--- config.mk ---
export PLATFORM = asap7
export DESIGN_NAME = ctrl_to_axilite
export DESIGN_NICKNAME = d
export VERILOG_FILES = /design/src/rtl/ctrl_to_axilite.sv
export SDC_FILE = /design/constraint.sdc
export NUM_CORES = 1
export LEC_CHECK = 0
export BUFFER_PORTS_ARGS = -buffer_cell BUFx2_ASAP7_75t_R
export CORE_MARGIN = 3
export CORE_UTILIZATION = 54
export CORNER = TC
export DETAILED_ROUTE_END_ITERATION = 10
export PLACE_DENSITY = 0.87
export RECOVER_POWER = 100
export SKIP_CTS_REPAIR_TIMING = 1
export SYNTH_ARGS = -nofsm -noshare
export SYNTH_HDL_FRONTEND = slang
export SYNTH_SLANG_ARGS = --single-unit
--- constraint.sdc ---
# times in ps, capacitances in fF
create_clock -name host_clk -period 720 [get_ports host_clk]
set_input_delay 36 -clock host_clk [delete_from_list [all_inputs] [get_ports host_clk]]
set_output_delay 36 -clock host_clk [all_outputs]
set_load 1 [all_outputs]
--- src/rtl/ctrl_to_axilite.sv ---
// ctrl_to_axilite
//   Host-side initiator for the emulator control register map. Turns simple
//   ctrl_* word read/write requests into AXI4-Lite master transactions, one
//   transaction in flight at a time, in order, with writes taking priority
//   over reads when both arrive together.
// Ports
//   host_clk, host_rst_n        clock, asynchronous active-low reset
//   ctrl_wen/waddr/wdata        write request (word address), sampled when idle
//   ctrl_ren/raddr              read request (word address), sampled when idle
//   ctrl_busy                   a transaction is in flight; new requests dropped
//   ctrl_wdone / ctrl_rvalid    1-cycle completion pulses
//   ctrl_rdata                  last read data, held until the next read completes
//   ctrl_err                    qualifies the completion pulse: response not OKAY
//   m_axilite_*                 AXI4-Lite master (byte address = word address * 4)
module ctrl_to_axilite #(
  parameter int ADDR_WIDTH = 12,
  parameter int DATA_WIDTH = 32
) (
  input  logic                    host_clk,
  input  logic                    host_rst_n,
  input  logic                    ctrl_wen,
  input  logic [ADDR_WIDTH-3:0]   ctrl_waddr,
  input  logic [DATA_WIDTH-1:0]   ctrl_wdata,
  input  logic                    ctrl_ren,
  input  logic [ADDR_WIDTH-3:0]   ctrl_raddr,
  output logic                    ctrl_busy,
  output logic                    ctrl_wdone,
  output logic                    ctrl_rvalid,
  output logic [DATA_WIDTH-1:0]   ctrl_rdata,
  output logic                    ctrl_err,
  output logic                    m_axilite_awvalid,
  input  logic                    m_axilite_awready,
  output logic [ADDR_WIDTH-1:0]   m_axilite_awaddr,
  output logic [2:0]              m_axilite_awprot,
  output logic                    m_axilite_wvalid,
  input  logic                    m_axilite_wready,
  output logic [DATA_WIDTH-1:0]   m_axilite_wdata,
  output logic [DATA_WIDTH/8-1:0] m_axilite_wstrb,
  input  logic                    m_axilite_bvalid,
  output logic                    m_axilite_bready,
  input  logic [1:0]              m_axilite_bresp,
  output logic                    m_axilite_arvalid,
  input  logic                    m_axilite_arready,
  output logic [ADDR_WIDTH-1:0]   m_axilite_araddr,
  output logic [2:0]              m_axilite_arprot,
  input  logic                    m_axilite_rvalid,
  output logic                    m_axilite_rready,
  input  logic [DATA_WIDTH-1:0]   m_axilite_rdata,
  input  logic [1:0]              m_axilite_rresp
);

  typedef enum logic [2:0] {IDLE, WR, WR_RESP, RD_ADDR, RD_DATA} state_e;

  state_e                  state_q, state_d;
  logic [ADDR_WIDTH-3:0]   waddr_q, waddr_d, raddr_q, raddr_d;
  logic [DATA_WIDTH-1:0]   wdata_q, wdata_d, rdata_q, rdata_d;
  logic                    rd_pend_q, rd_pend_d;
  logic                    awvalid_q, awvalid_d, wvalid_q, wvalid_d;
  logic                    bready_q, bready_d, arvalid_q, arvalid_d, rready_q, rready_d;
  logic                    wdone_q, wdone_d, rvalid_q, rvalid_d, err_q, err_d;

  always_ff @(posedge host_clk or negedge host_rst_n) begin
    if (!host_rst_n) begin
      state_q   <= IDLE;
      waddr_q   <= '0;
      raddr_q   <= '0;
      wdata_q   <= '0;
      rdata_q   <= '0;
      rd_pend_q <= 1'b0;
      awvalid_q <= 1'b0;
      wvalid_q  <= 1'b0;
      bready_q  <= 1'b0;
      arvalid_q <= 1'b0;
      rready_q  <= 1'b0;
      wdone_q   <= 1'b0;
      rvalid_q  <= 1'b0;
      err_q     <= 1'b0;
    end else begin
      state_q   <= state_d;
      waddr_q   <= waddr_d;
      raddr_q   <= raddr_d;
      wdata_q   <= wdata_d;
      rdata_q   <= rdata_d;
      rd_pend_q <= rd_pend_d;
      awvalid_q <= awvalid_d;
      wvalid_q  <= wvalid_d;
      bready_q  <= bready_d;
      arvalid_q <= arvalid_d;
      rready_q  <= rready_d;
      wdone_q   <= wdone_d;
      rvalid_q  <= rvalid_d;
      err_q     <= err_d;
    end
  end

  always_comb begin
    state_d   = state_q;
    waddr_d   = waddr_q;
    raddr_d   = raddr_q;
    wdata_d   = wdata_q;
    rdata_d   = rdata_q;
    rd_pend_d = rd_pend_q;
    awvalid_d = awvalid_q;
    wvalid_d  = wvalid_q;
    bready_d  = bready_q;
    arvalid_d = arvalid_q;
    rready_d  = rready_q;
    wdone_d   = 1'b0;
    rvalid_d  = 1'b0;
    err_d     = 1'b0;
    unique case (state_q)
      IDLE: begin
        if (ctrl_wen) begin
          waddr_d   = ctrl_waddr;
          wdata_d   = ctrl_wdata;
          awvalid_d = 1'b1;
          wvalid_d  = 1'b1;
          state_d   = WR;
          // A simultaneous read is parked and issued after the write response.
          if (ctrl_ren) begin
            raddr_d   = ctrl_raddr;
            rd_pend_d = 1'b1;
          end
        end else if (ctrl_ren) begin
          raddr_d   = ctrl_raddr;
          arvalid_d = 1'b1;
          state_d   = RD_ADDR;
        end
      end
      WR: begin
        // AW and W retire independently; move on once neither is still pending.
        awvalid_d = awvalid_q & ~m_axilite_awready;
        wvalid_d  = wvalid_q & ~m_axilite_wready;
        if (!awvalid_d && !wvalid_d) begin
          bready_d = 1'b1;
          state_d  = WR_RESP;
        end
      end
      WR_RESP: begin
        if (bready_q && m_axilite_bvalid) begin
          bready_d = 1'b0;
          wdone_d  = 1'b1;
          err_d    = (m_axilite_bresp != 2'b00);
          if (rd_pend_q) begin
            rd_pend_d = 1'b0;
            arvalid_d = 1'b1;
            state_d   = RD_ADDR;
          end else begin
            state_d = IDLE;
          end
        end
      end
      RD_ADDR: begin
        if (m_axilite_arready) begin
          arvalid_d = 1'b0;
          rready_d  = 1'b1;
          state_d   = RD_DATA;
        end
      end
      RD_DATA: begin
        if (rready_q && m_axilite_rvalid) begin
          rdata_d  = m_axilite_rdata;
          rready_d = 1'b0;
          rvalid_d = 1'b1;
          err_d    = (m_axilite_rresp != 2'b00);
          state_d  = IDLE;
        end
      end
      default: begin
        state_d   = IDLE;
        awvalid_d = 1'b0;
        wvalid_d  = 1'b0;
        bready_d  = 1'b0;
        arvalid_d = 1'b0;
        rready_d  = 1'b0;
        rd_pend_d = 1'b0;
      end
    endcase
  end

  assign ctrl_busy         = (state_q != IDLE);
  assign ctrl_wdone        = wdone_q;
  assign ctrl_rvalid       = rvalid_q;
  assign ctrl_rdata        = rdata_q;
  assign ctrl_err          = err_q;
  assign m_axilite_awvalid = awvalid_q;
  assign m_axilite_awaddr  = {waddr_q, 2'b00};
  assign m_axilite_awprot  = 3'b000;
  assign m_axilite_wvalid  = wvalid_q;
  assign m_axilite_wdata   = wdata_q;
  assign m_axilite_wstrb   = '1;
  assign m_axilite_bready  = bready_q;
  assign m_axilite_arvalid = arvalid_q;
  assign m_axilite_araddr  = {raddr_q, 2'b00};
  assign m_axilite_arprot  = 3'b000;
  assign m_axilite_rready  = rready_q;

endmodule
Word level (Yosys, flattened, before mapping)
Index checks and enable logic that the tools add are counted.

word-level totals
  memory bits (writable) = 0
  input port bits = 97
  flip-flop bits (word level) = 96
  memory bits (read-only) = 0
  word-level logic and storage cells = 91
  output and inout port bits = 107
  latch bits = 0
  memories = 0

operators by class
  $add $sub $neg = 0
  multiply operators = 0
  shift operators = 0
  equal/unequal tests = 13
  bitwise operators = 9
  reduce and logical (&&, ||, !) cells = 23
  order comparisons = 0
  mux-type cells = 32
  div/mod/pow operators = 0

operators with widths
  kind                count
  $mux 3              6
  $mux 1              17
  $ne 2x2->1 const B  8
  $pmux 1 s3          5
  $pmux 3 s5          1
  $reduce_or 3->1     4
  $reduce_and 2->1    4
  $not 1->1           7
  $eq 3x2->1 const B  2
  $reduce_and 3->1    2
  $reduce_and 6->1    1
  $reduce_and 5->1    1
  $pmux 1 s4          1
  $reduce_and 4->1    1
  $reduce_bool 2->1   2
  $eq 3x1->1 const B  1
  $eq 3x3->1 const B  1
  $logic_and 1x1->1   3
  $logic_not 3->1     1
  $ne 3x3->1 const B  1
  $reduce_bool 3->1   1
  $and 1x1->1         2
  $logic_not 1->1     2
  $mux 2              1
  2 further kinds     2

Longest topological paths before layout
Gate-level depths: netlist of run 1.

  word-level depth = 6
  depth in mapped cells = 7
  gate-level depth less buffers = 5

Least setup slack after synthesis of run 1
Ideal clock, no wire load.

  kind = register to register
  start = register state_q[2]
  end = register arvalid_q (netlist: m_axilite_arvalid)
  arrival time = 223.9 ps
  required time = 693.1 ps
  cell stages (with the launch flop) = 6
  setup time = 26.9 ps
  path slack = 469.2 ps
  path through = DFFASRHQNx1 > BUFx2 > AND3x1 > AO21x1 > OR5x1 > OAI21x1

on the way
  word-level cells in the longest chain between the ends = 4
  elaborated cells on any way between the ends = 14
  classes of those cells = eq/ne (9); mux (1); bitwise (1); reduce/logical (3)

RTL lines
  element                                          line  text
  start, declared                                  54    state_e state_q, state_d;
  start signal, assigned                           79    state_q <= state_d;
  $eq 3x3->1 / $eq 3x1->1 (equally long branches)  111   unique case (state_q)
  $reduce_or 2->1 (no line)                        n/a
  $not 1->1 (no line)                              n/a
  $reduce_and 6->1 (no line)                       n/a
  end signal, assigned                             88    arvalid_q <= arvalid_d;
  end, declared                                    59    logic bready_q, bready_d, arvalid_q, arvalid_d, rready_q, rready_d;

Parallel ways exist; a longest one is shown, timed or not.
A chain may end at the register's enable or synchronous reset.

Worst setup path after layout of run 1
  start = register state_q[0]
  end = register rdata_q[21] (netlist: ctrl_rdata[21])

on the way
  word-level cells in the longest chain between the ends = 2

RTL lines
  element                     line  text
  $eq 3x3->1                  111
  $reduce_and 2->1 (no line)  n/a
  end signal, assigned        83    rdata_q <= rdata_d;
  end, declared               56    logic [DATA_WIDTH-1:0] wdata_q, wdata_d, rdata_q, rdata_d;

Every way passes these cells.

==> results of run 1 <==
==> worst max-delay path: stages (launching register included) <==
cell,delay (ps)
DFFASRHQNx1,103
AND2x2,41
AND2x2,27
AND3x1,241
NOR2x1,61
AO21x2,39
==> flip-flops by register name, summed over array words and instances, names as in the netlist <==
name and count:
ctrl_err 1, ctrl_rdata 32, ctrl_rvalid 1, ctrl_wdone 1, m_axilite_arvalid 1, m_axilite_awvalid 1, m_axilite_bready 1, m_axilite_rready 1
m_axilite_wdata 32, m_axilite_wvalid 1, raddr_q 10, rd_pend_q 1, state_q 3, waddr_q 10
==> Yosys cell counts (all sizes together) <==
| cell | number | area share |
|---|---|---|
| OA211 | 2 | 0.0036 |
| TIELO | 1 | 0.00067 |
| INV | 100 | 0.068 |
| AND3 | 6 | 0.0098 |
| TIEHI | 1 | 0.00067 |
| NAND2 | 7 | 0.011 |
| AOI22 | 1 | 0.0022 |
| OR2 | 1 | 0.0013 |
| AND5 | 1 | 0.0018 |
| AND4 | 1 | 0.0016 |
| OA31 | 1 | 0.0033 |
| OAI22 | 1 | 0.0022 |
| AO21 | 88 | 0.12 |
| OAI21 | 2 | 0.0036 |
| OR4 | 1 | 0.0016 |
| NOR2 | 84 | 0.11 |
| BUF | 35 | 0.054 |
| OR3 | 3 | 0.0040 |
| AO32 | 4 | 0.0071 |
| AOI211 | 1 | 0.0027 |
| OR5 | 2 | 0.0036 |
| DFFASRHQN | 96 | 0.56 |
| AND2 | 6 | 0.0098 |
| OA21 | 5 | 0.0078 |
| AOI21 | 3 | 0.0054 |
==> layout by cell type, fill, tap and decap left out <==
cell type	synthesis	final
BUFx2	22	287
TIEHIx1	1	100
INVx1	97	99
DFFASRHQNx1	96	96
NOR2x1	83	84
AO21x1	61	61
AO21x2	27	27
TIELOx1	1	10
BUFx4	0	9
AND2x2	4	6
NAND2x1	5	6
AND3x1	5	6
OA21x2	5	5
AO32x1	4	4
OR3x1	3	3
AOI21x1	3	3
OR5x1	2	2
OA211x2	2	2
OAI21x1	2	2
BUFx10	0	2
INVx2	3	1
AND5x1	1	1
OR2x2	1	1
OAI22x1	1	1
AND4x1	1	1
OA31x2	1	1
NAND2x2	2	1
OR4x1	1	1
AOI22x1	1	1
AOI211x1	1	1
BUFx8	0	1
INVx4	0	1
==> power by group through the flow <==
stage          registers [mW]  logic [mW]  clock network [mW]
2_1_floorplan           0.319       0.260                   0
3_3_place_gp            0.330       0.358                   0
3_5_place_dp            0.332       0.364                   0
4_1_cts                 0.327       0.365              0.0947
5_1_grt                 0.331       0.396              0.0992
6_report                0.326       0.373              0.0933
==> through the flow <==
step / utilization / hold WS [ps] / cells / setup WS [ps] / total power [mW]
finish: 0.788 / 1.70 / 904 / 171 / 0.792
global route: 0.788 / -0.158 / 904 / 151 / 0.827
CTS: 0.733 / -22.0 / 811 / 318 / 0.787
detailed placement: 0.717 / 52.2 / 795 / 321 / 0.695
global placement: 0.717 / 51.1 / 795 / 332 / 0.687
floorplan: - / 14.8 / 561 / 469 / 0.579
==> logic make-up after synthesis <==
group                  count (synthesis)  share of synthesized area
AOI/OAI and AO/OA                    108                      0.162
DFF                                   96                      0.557
and+or+nand+nor                      112                      0.158
buffers and inverters                135                      0.122
other                                  2                    0.00134
==> final cells by class <==
class                      count  area, µm²  share of cell area
clock buffer                  15       1.72              0.0189
clock inverter                 1     0.0875            0.000962
inverter                     100       4.39              0.0483
multi-input combinational    220       20.5               0.226
sequential                    96       36.4               0.400
tap                           78       2.27              0.0250
tie                          110       4.81              0.0529
timing repair buffer         284       20.7               0.228
==> worst max-delay path by stage <==
stage | slack [ps] | start | cells after the start | endpoint
floorplan | 469 | state_q[2]$_DFFE_PN0P_ | 5 | m_axilite_arvalid$_DFFE_PN0P_
global placement | 332 | state_q[2]$_DFFE_PN0P_ | 5 | m_axilite_wdata[25]$_DFFE_PN0P_
global route | 151 | state_q[2]$_DFFE_PN0P_ | 5 | m_axilite_wdata[19]$_DFFE_PN0P_
detailed placement | 321 | state_q[2]$_DFFE_PN0P_ | 5 | m_axilite_wdata[25]$_DFFE_PN0P_
finish | 171 | state_q[0]$_DFFE_PN0P_ | 5 | ctrl_rdata[21]$_DFFE_PN0P_
CTS | 318 | state_q[2]$_DFFE_PN0P_ | 5 | m_axilite_wdata[1]$_DFFE_PN0P_
==> routing by layer <==
layer / vias up / track usage / wire, µm
M2: 2707 / 0.126 / 515
M1: 1995 / - / -
M6: 0 / 0 / 0
M3: 456 / 0.118 / 842
M4: 133 / 0.0602 / 341
M5: 0 / 0.0605 / 228
M7: - / 0 / 0
==> summary.txt, run 1 <==
Logic synthesis
  – Post-synth cell types: 35
  – Syn. warnings: 1
  – Sequential area share after synthesis: 0.557
  – Synth Cell Area: 65.3 µm²
  – Cells after synthesis: 453
  – Synth Register Bits: 96
  – Mean Syn Cell Area: approximately 0.14 µm²

Die
  – Boundary Pins: between 200 and 250
  – Die Wd: about 17 µm
  – Die area: between 200 and 300 µm²
  – Std cell rows: 39
  – Initial Util: 0.566
  – Chip height: roughly 17 µm
  – Core box area: approximately 120 µm²

STA
  – RSZ-0062 raised after global routing: no
  – Period utilization: 0.763
  – Min cycle time layout: 549 ps
  – Setup TNS: 0 ps
  – Setup Viol. Count Final: 0
  – Worst Skew: 5.55 ps
  – Slew Viols, Final: approximately 120
  – Least-Margin Pin Slew: about 560 ps
  – Slew margin rel.: -0.750
  – Fmax: about 1.8 GHz
  – Hold Vio Cnt, Final: 0

Drt
  – First-pass DRT Iterations: 4
  – Antenna Nets Post-Route: 0
  – Vias per std cell: 5.85
  – Drt drc: 0
  – DRT iter0 DRCs: 121
  – Via count: approximately 5300
  – Routed wire length: 1.93 mm
  – Routed len/inst: 2.13 µm

Run status
  – Status: finished with violations
  – Violated checks: max-capacitance violations, max-slew violations

Worst setup path
  – Arrival time at the worst endpoint: slightly above 600 ps
  – Reg-to-Reg End: ctrl_rdata[21]$_DFFE_PN0P_
  – Crit end category: flop
  – Worst reg2reg startpoint: state_q[0]$_DFFE_PN0P_
  – Crit-path max FO: between 60 and 70
  – Worst EP required: just under 800 ps
  – Worst reg2reg setup slack: about 170 ps
  – CP Launch Type: flop
  – R2R depth: 5
  – CP Class: reg2reg

Final layout
  – Synth-to-Final Area Change: 39.2%
  – Final instance area: slightly above 90 µm²
  – Share of cells above drive strength 1: 0.416
  – # diodes: 0
  – Number of fill cells: between 400 and 500
  – # nets final: ~920

CTS
  – H-tree depth: 3
  – Clock Latency Late Sink: approximately 66 ps
  – CTS root buffer: BUFx4
  – Max Root-Sink Buffers: 2
  – CTS clock-pin slew for the worst setup and hold paths: 30 ps
  – Clk sinks: 96
  – CTS Buf Count: 9
  – CTS tree: built

Power
  – Sw Ratio: 0.358
  – PwrDens: around 8700 nW/µm²
  – LEAKAGE: roughly 57 nW
  – Psw: ~0.28 mW
  – Combinational share of power: 0.470
  – Clk pwr share: 0.118
  – Total internal power: between 0.5 and 0.6 mW
  – Flop pwr share: 0.412
  – Worst vdd ir: 4.66 mV

Placed design
  – HPWL reported at the end of detailed placement: 1.47 mm
  – Placed Area: 82.8 µm²
  – IO buf count: ~190
  – Placer's final routability congestion estimate: 0.532

Hold path
  – Worst min-delay path class: in2reg
  – Hold Startpoint: m_axilite_awready
  – Min-Delay Path Depth: 3
  – WHS Endpoint: m_axilite_awvalid$_DFFE_PN0P_

Global routing
  – Vias in the first global route: around 4500
  – First-pass GRT wire length: about 2.6 mm
  – Largest net degree at the start of global routing: 66
  – Tot GR Track Use: 0.0722
  – Congestion Overflow GR: 0

Job
  – Max Cap Viol: 2
Note: power is estimated with default switching activity, not from simulation.
==> run 2, diff against run 1 <==
ABC_AREA = 1   (was default)
CORE_UTILIZATION = 51   (was 54)
PLACE_DENSITY = 0.82   (was 0.87)
clock period = 560 ps   (was 720 ps; I/O delays follow)
==> run 2 against run 1 <==
Effect of this change:
- non-clock buffer count rose by 33
- design area rose by 6.1%
- flip-flop and latch count did not move
- cell count rose by 7.2%
- largest cell class unchanged
- utilization fell by 5.5 points
- clock skew fell by 1.1 ps
- count of clock-buffer cells in the layout fell by 2
- sequential power rose by 17%
- total power rose by 29%
- clock power rose by 34%
- the flow finishes with violations (max-slew violations)
- critical path depth rose by 3
==> summary.txt, run 2 <==
Run status
  – Status: finished with violations (unchanged)
  – Violated checks: max-slew violations (was max-capacitance violations, max-slew violations)

Final layout
  – Synth-to-Final Area Change: 39.5% (was 39.2%)
  – # nets final: 977 (was 918)
  – Post-route insts no fill: 969 (was 904)
  – Commonest cells after routing, fill and taps aside: BUFx2 (317), INVx1 (103), TIEHIx1 (100) (was BUFx2 (287), TIEHIx1 (100), INVx1 (99))
  – Core Util, Final: 0.732 (was 0.788)
  – Share of cells above drive strength 1: 0.450 (was 0.416)
  – # diodes: 0 (unchanged)
  – Commonest non-fill, non-tap cell in the layout: BUFx2 (unchanged)
  – Final instance area: 96.4 µm² (was 90.9 µm²)

Worst setup path
  – Arrival time at the worst endpoint: 526 ps (was 607 ps)
  – Reg-to-Reg End: ctrl_err$_DFF_PN0_ (was ctrl_rdata[21]$_DFFE_PN0P_)
  – WP buf/inv: 4 (was 0)
  – Worst reg2reg startpoint: state_q[2]$_DFFE_PN0P_ (was state_q[0]$_DFFE_PN0P_)
  – Worst path cell trace: INVx1, NAND3x1, NOR2x1, BUFx2, OA21x2, BUFx2, AO21x1, BUFx2 (was AND2x2, AND2x2, AND3x1, NOR2x1, AO21x2)
  – Crit end category: flop (unchanged)
  – Critical Path Stages: 8 (was 5)
  – CP Class: reg2reg (unchanged)
  – Worst reg2reg setup slack: 86 ps (was 171 ps)
  – Worst EP required: 612 ps (was 778 ps)
  – Worst stage delay on the critical path: 123 ps (was 241 ps)
  – Crit-path max FO: 48 (was 65)
  – Slowest cell on crit path: BUFx2 (was AND3x1)
  – R2R depth: 8 (was 5)
  – Cell mode on critical path: BUFx2 (was AND2x2)
  – Critical path origin: state_q[2]$_DFFE_PN0P_ (was state_q[0]$_DFFE_PN0P_)
  – CP Launch Type: flop (unchanged)
  – CP delay by family, top: buffers and inverters (was simple AND/OR/NAND/NOR gates)
  – Critical Path End: ctrl_err$_DFF_PN0_ (was ctrl_rdata[21]$_DFFE_PN0P_)

Drt
  – Vias per std cell: 6.04 (was 5.85)
  – M3 Wirelength: 909 µm (was 842 µm)
  – First-pass DRT Iterations: 4 (unchanged)
  – Drt drc: 0 (unchanged)
  – Via count: 5850 (was 5291)
  – DRT iter0 DRCs: 176 (was 121)
  – Routed wire length: 2.14 mm (was 1.93 mm)
  – Routed wl M4: 382 µm (was 341 µm)
  – Routed len/inst: 2.21 µm (was 2.13 µm)
  – Antenna Nets Post-Route: 0 (unchanged)
  – M2 Wirelength: 632 µm (was 515 µm)

Global routing
  – Largest net degree at the start of global routing: 74 (was 66)
  – Congestion Overflow GR: 0 (unchanged)
  – First-pass GRT wire length: 2.74 mm (was 2.58 mm)
  – Vias in the first global route: 4778 (was 4547)
  – Tot GR Track Use: 0.0721 (was 0.0722)

Logic synthesis
  – Synth Cell Area: 69.1 µm² (was 65.3 µm²)
  – Most common cell in the netlist: INVx1 (unchanged)
  – Most common library cells after synthesis: INVx1 (100), DFFASRHQNx1 (96), AO21x2 (53), AND3x1 (52), NOR2x1 (43) (was INVx1 (97), DFFASRHQNx1 (96), NOR2x1 (83), AO21x1 (61), AO21x2 (27))
  – Post-synth top flop: DFFASRHQNx1 (unchanged)
  – Post-synth cell types: 28 (was 35)
  – Sequential area share after synthesis: 0.526 (was 0.557)
  – Cells after synthesis: 484 (was 453)
  – Synth Register Bits: 96 (unchanged)
  – Syn. warnings: 1 (unchanged)
  – Synth async-reset ratio: 1.00 (unchanged)
  – Largest area contributor in the netlist: DFFASRHQNx1 (unchanged)
  – Mean Syn Cell Area: 0.143 µm² (was 0.144 µm²)
  – Synth top area share: 0.526 (was 0.557)
  – Top cells by area, synth: DFFASRHQNx1 (53%), AO21x2 (7.8%), AND3x1 (6.6%) (was DFFASRHQNx1 (56%), NOR2x1 (11%), AO21x1 (8.2%))

STA
  – RSZ-0062 raised after global routing: no (unchanged)
  – Period utilization: 0.846 (was 0.763)
  – Min cycle time layout: 474 ps (was 549 ps)
  – Hold Vio Cnt, Final: 0 (unchanged)
  – Worst Skew: 4.42 ps (was 5.55 ps)
  – Slew Viols, Final: 119 (unchanged)
  – Fmax: 2.11 GHz (was 1.82 GHz)
  – Least-Margin Pin Slew: 341 ps (was 560 ps)
  – Slew margin rel.: -0.0648 (was -0.750)
  – Setup TNS: 0 ps (unchanged)
  – Setup Viol. Count Final: 0 (unchanged)

Die
  – Boundary Pins: 204 (unchanged)
  – Die area: 311 µm² (was 289 µm²)
  – Chip height: 17.6 µm (was 17.0 µm)
  – Initial Util: 0.525 (was 0.566)
  – Core box area: 132 µm² (was 115 µm²)
  – Std cell rows: 42 (was 39)
  – Die Wd: 17.6 µm (was 17.0 µm)

CTS
  – H-tree depth: 3 (unchanged)
  – CTS Buf Count: 9 (unchanged)
  – CTS root buffer: BUFx4 (unchanged)
  – Max Root-Sink Buffers: 2 (unchanged)
  – CTS clock-pin slew for the worst setup and hold paths: 28 ps (was 30 ps)
  – Clk sinks: 96 (unchanged)
  – Clock Latency Late Sink: 66 ps (about the same)
  – CTS tree: built (unchanged)

Placed design
  – Placed Area: 85.9 µm² (was 82.8 µm²)
  – IO buf count: 189 (unchanged)
  – Placer's final routability congestion estimate: 0.559 (was 0.532)
  – HPWL reported at the end of detailed placement: 1.58 mm (was 1.47 mm)
  – Cell count after placement: 828 (was 795)

Power
  – PwrDens: 10600 nW/µm² (was 8720 nW/µm²)
  – LEAKAGE: 65.4 nW (was 57.4 nW)
  – Worst vdd ir: 3.69 mV (was 4.66 mV)

Hold path
  – Worst min-delay path class: in2reg (unchanged)
  – Hold Startpoint: m_axilite_rvalid (was m_axilite_awready)

Job
  – Max Cap Viol: 0 (was 2)
-- run 2: report_power, final --
| group | internal [mW] | total [mW] | switching, mW |
|---|---|---|---|
| registers | 0.329 | 0.381 | 0.0525 |
| logic | 0.251 | 0.517 | 0.265 |
| clock network | 0.0571 | 0.125 | 0.0682 |
-- run 2: kinds of logic (layout without fill, tap and decap cells) --
family,count (synthesis),after routing,share of synthesized area
AO/OA/AOI/OAI,104,104,0.150
other,2,110,0.00127
buffers and inverters,144,437,0.133
AND/OR/NAND/NOR,138,138,0.190
flip-flops,96,96,0.526
-- run 2: cell type report --
class	instances	area [µm²]
Multi-Input combinational cell	242	23.2
Timing Repair Buffer	317	23.1
Clock inverter	3	0.262
Sequential cell	96	36.4
Tie cell	110	4.81
Inverter	104	4.58
Tap cell	84	2.45
Clock buffer	13	1.65
Fill cell	578	35.2
-- run 2: worst min-delay path by stage --
| stage | endpoint | slack (ps) | depth (start not counted) |
|---|---|---|---|
| global placement | ctrl_rdata[1]$_DFFE_PN0P_ | 53 | 2 |
| detailed placement | ctrl_rdata[2]$_DFFE_PN0P_ | 53 | 2 |
| global route | state_q[2]$_DFFE_PN0P_ | 0.3 | 4 |
| CTS | ctrl_rdata[2]$_DFFE_PN0P_ | -23 | 2 |
| finish | state_q[2]$_DFFE_PN0P_ | 2 | 4 |
| floorplan | ctrl_err$_DFF_PN0_ | 7 | 0 |
-- run 2: layer usage --
layer	track usage	up-vias
M1	-	2159
M2	0.137	3029
M3	0.117	523
M4	0.0563	128
M5	0.0518	7
M6	0	4
M7	0	-
-- run 2: stage by stage --
step                hold WS (ps)  setup slack, ps  total power, mW
floorplan                   6.84              301            0.778
global placement            52.8              183            0.882
detailed placement          53.1              174            0.892
CTS                        -23.2              146             1.01
global route               0.275             66.5             1.06
finish                      1.77             86.1             1.02
-- run 2: worst min-delay path, stage by stage --
cell and delay [ps]:
BUFx2 14, NAND2x1 12, NAND2x1 21, OAI21x1 11
==> run 3, diff against run 2 <==
clock period = 460 ps   (was 560 ps; I/O delays follow)
==> run 3 against run 2 <==
Effect of this change:
- the flow still finishes with violations (max-slew violations)
- total power grew 20%
- critical endpoint is now ctrl_busy
- flip-flop and latch count did not move
- clock power rose by 8%
- count of clock-buffer cells in the layout did not move
- design area barely moved
- die area stayed put
==> summary.txt, run 3 (synthesized netlist as in run 2, its figures left out) <==
STA
  – Worst Slack Setup Final: 52.2 ps (was 86.1 ps)
  – Slew Viols, Final: 43 (was 119)
  – Fmax: between 2 and 2.5 GHz
  – Setup Viol. Count Final: 0 (unchanged)
  – Worst Skew: 4.67 ps (was 4.42 ps)
  – Hold Vio Cnt, Final: 0 (unchanged)
  – Min cycle time layout: 408 ps
  – Period utilization: 0.886
  – Least-Margin Pin Slew: 331 ps (was 341 ps)
  – RSZ-0062 raised after global routing: no (unchanged)
  – Slew margin rel.: -0.0342 (was -0.0648)
  – Setup TNS: 0 ps (unchanged)

Power
  – Worst vdd ir: 4.52 mV (was 3.69 mV)
  – LEAKAGE: 65.8 nW (was 65.4 nW)
  – PwrDens: 12700 nW/µm² (was 10600 nW/µm²)
  – Total power after layout: 1.23 mW (was 1.02 mW)

CTS
  – Clk sinks: 96 (unchanged)
  – Clock Latency Late Sink: 65 ps (was 66 ps)
  – H-tree depth: 3 (unchanged)
  – CTS Buf Count: 9 (unchanged)
  – CTS clock-pin slew for the worst setup and hold paths: 27 ps (was 28 ps)
  – Max Root-Sink Buffers: 2 (unchanged)
  – CTS root buffer: BUFx4 (unchanged)
  – CTS tree: built (unchanged)

Final layout
  – Post-route insts no fill: 970 (was 969)
  – Synth-to-Final Area Change: 39.6% (was 39.5%)
  – # nets final: 979 (was 977)
  – Commonest non-fill, non-tap cell in the layout: BUFx2 (unchanged)
  – Final instance area: 96.5 µm² (was 96.4 µm²)
  – Number of fill cells: 613 (was 578)
  – Register area: 36.4 µm² (unchanged)
  – Share of cells above drive strength 1: 0.455 (was 0.450)
  – Multi-input gate area in the final layout: 23.2 µm² (about the same)
  – Commonest cells after routing, fill and taps aside: BUFx2 (318), INVx1 (100), TIEHIx1 (100) (was BUFx2 (317), INVx1 (103), TIEHIx1 (100))
  – # diodes: 0 (unchanged)

Drt
  – Drt drc: 0 (unchanged)
  – Routed wl M4: 399 µm (was 382 µm)
  – First-pass DRT Iterations: 4 (unchanged)
  – Vias per std cell: 5.92 (was 6.04)
  – Routed wire length: 2.11 mm (was 2.14 mm)
  – M3 Wirelength: 915 µm (was 909 µm)
  – Via count: 5743 (was 5850)
  – M2 Wirelength: 585 µm (was 632 µm)
  – Routed len/inst: 2.17 µm (was 2.21 µm)
  – DRT iter0 DRCs: 140 (was 176)
  – Antenna Nets Post-Route: 0 (unchanged)

Die
  – Die area: 311 µm² (unchanged)
  – Boundary Pins: 204 (unchanged)
  – Core box area: 132 µm² (unchanged)
  – Std cell rows: 42 (unchanged)
  – Die Wd: 17.6 µm (unchanged)
  – Chip height: 17.6 µm (unchanged)
  – Initial Util: 0.525 (unchanged)

Worst setup path
  – Crit-path max FO: 44 (was 48)
  – CP Launch Type: flop (unchanged)
  – Worst EP required: 437 ps (was 612 ps)
  – Arrival time at the worst endpoint: 385 ps (was 526 ps)
  – CP Class: reg2out (was reg2reg)
  – Crit end category: output port (was flop)

Global routing
  – First-pass GRT wire length: 2.79 mm (was 2.74 mm)
  – Tot GR Track Use: 0.0728 (was 0.0721)
  – Vias in the first global route: 4919 (was 4778)
  – Congestion Overflow GR: 0 (unchanged)
  – Largest net degree at the start of global routing: 72 (was 74)

Placed design
  – Placed Area: 86.0 µm² (was 85.9 µm²)
  – Cell count after placement: 829 (was 828)
  – IO buf count: 189 (unchanged)
  – Placer's final routability congestion estimate: 0.556 (was 0.559)
  – Place WS: 102 ps (was 174 ps)
  – HPWL reported at the end of detailed placement: 1.58 mm (about the same)

Run status
  – Violated checks: max-slew violations (unchanged)
  – Status: finished with violations (unchanged)

Job
  – Max Cap Viol: 0 (unchanged)

Hold path
  – Worst min-delay path class: in2reg (unchanged)
-- run 3: cell count changes in the layout (fill, tap and decap cells not counted), sizes merged --
cell / change
BUF: +2
INV: -1
-- run 3: worst paths after layout --
kind                                                from                               to  slack [ps]  depth (start not counted)
setup / recovery                  state_q[1]$_DFFE_PN0P_                        ctrl_busy          52                          5
hold / removal                             ctrl_raddr[9]           raddr_q[9]$_DFFE_PN0P_           4                          4
setup reg to reg                  state_q[1]$_DFFE_PN0P_  m_axilite_wdata[27]$_DFFE_PN0P_          53                          5
hold reg to reg            m_axilite_arvalid$_DFFE_PN0P_    m_axilite_arvalid$_DFFE_PN0P_          67                          3
max in group asynchronous                     host_rst_n           raddr_q[1]$_DFFE_PN0P_         254                          3
min in group asynchronous                     host_rst_n       ctrl_rdata[22]$_DFFE_PN0P_          28                          2
-- run 3: critical path, stage by stage (launching register included) --
cell and delay [ps]:
DFFASRHQNx1 92, NAND2x1 56, NOR2x2 50, BUFx3 59
INVx2 27, BUFx2 26
-- run 3: metrics by stage --
stage / utilization / hold WS [ps]
after CTS: 0.665 / -27.2
after detailed placement: 0.653 / 48.2
after floorplan: - / 1.84
after global placement: 0.653 / 48.0
final: 0.733 / 4.46
after global routing: 0.733 / 0.645
-- run 3: cell type report --
cell class / instances / share of cell area
Inverter: 104 / 0.0479
Clock inverter: 2 / 0.00181
Sequential cell: 96 / 0.377
Clock buffer: 13 / 0.0147
Multi-Input combinational cell: 242 / 0.241
Tap cell: 84 / 0.0254
Tie cell: 110 / 0.0498
Timing Repair Buffer: 319 / 0.243
-- run 3: metal layers --
| metal | track usage | part of all wire | vias to the layer above |
|---|---|---|---|
| M7 | 0 | 0 | - |
| M6 | 0 | 0 | 4 |
| M5 | 0.0488 | 0.098 | 4 |
| M4 | 0.0557 | 0.19 | 112 |
| M3 | 0.122 | 0.43 | 502 |
| M2 | 0.138 | 0.28 | 2959 |
| M1 | - | - | 2162 |
-- run 3: report_power, final --
group / switching, mW / internal (mW)
combinational: 0.324 / 0.308
clock: 0.0789 / 0.0564
sequential: 0.0622 / 0.400
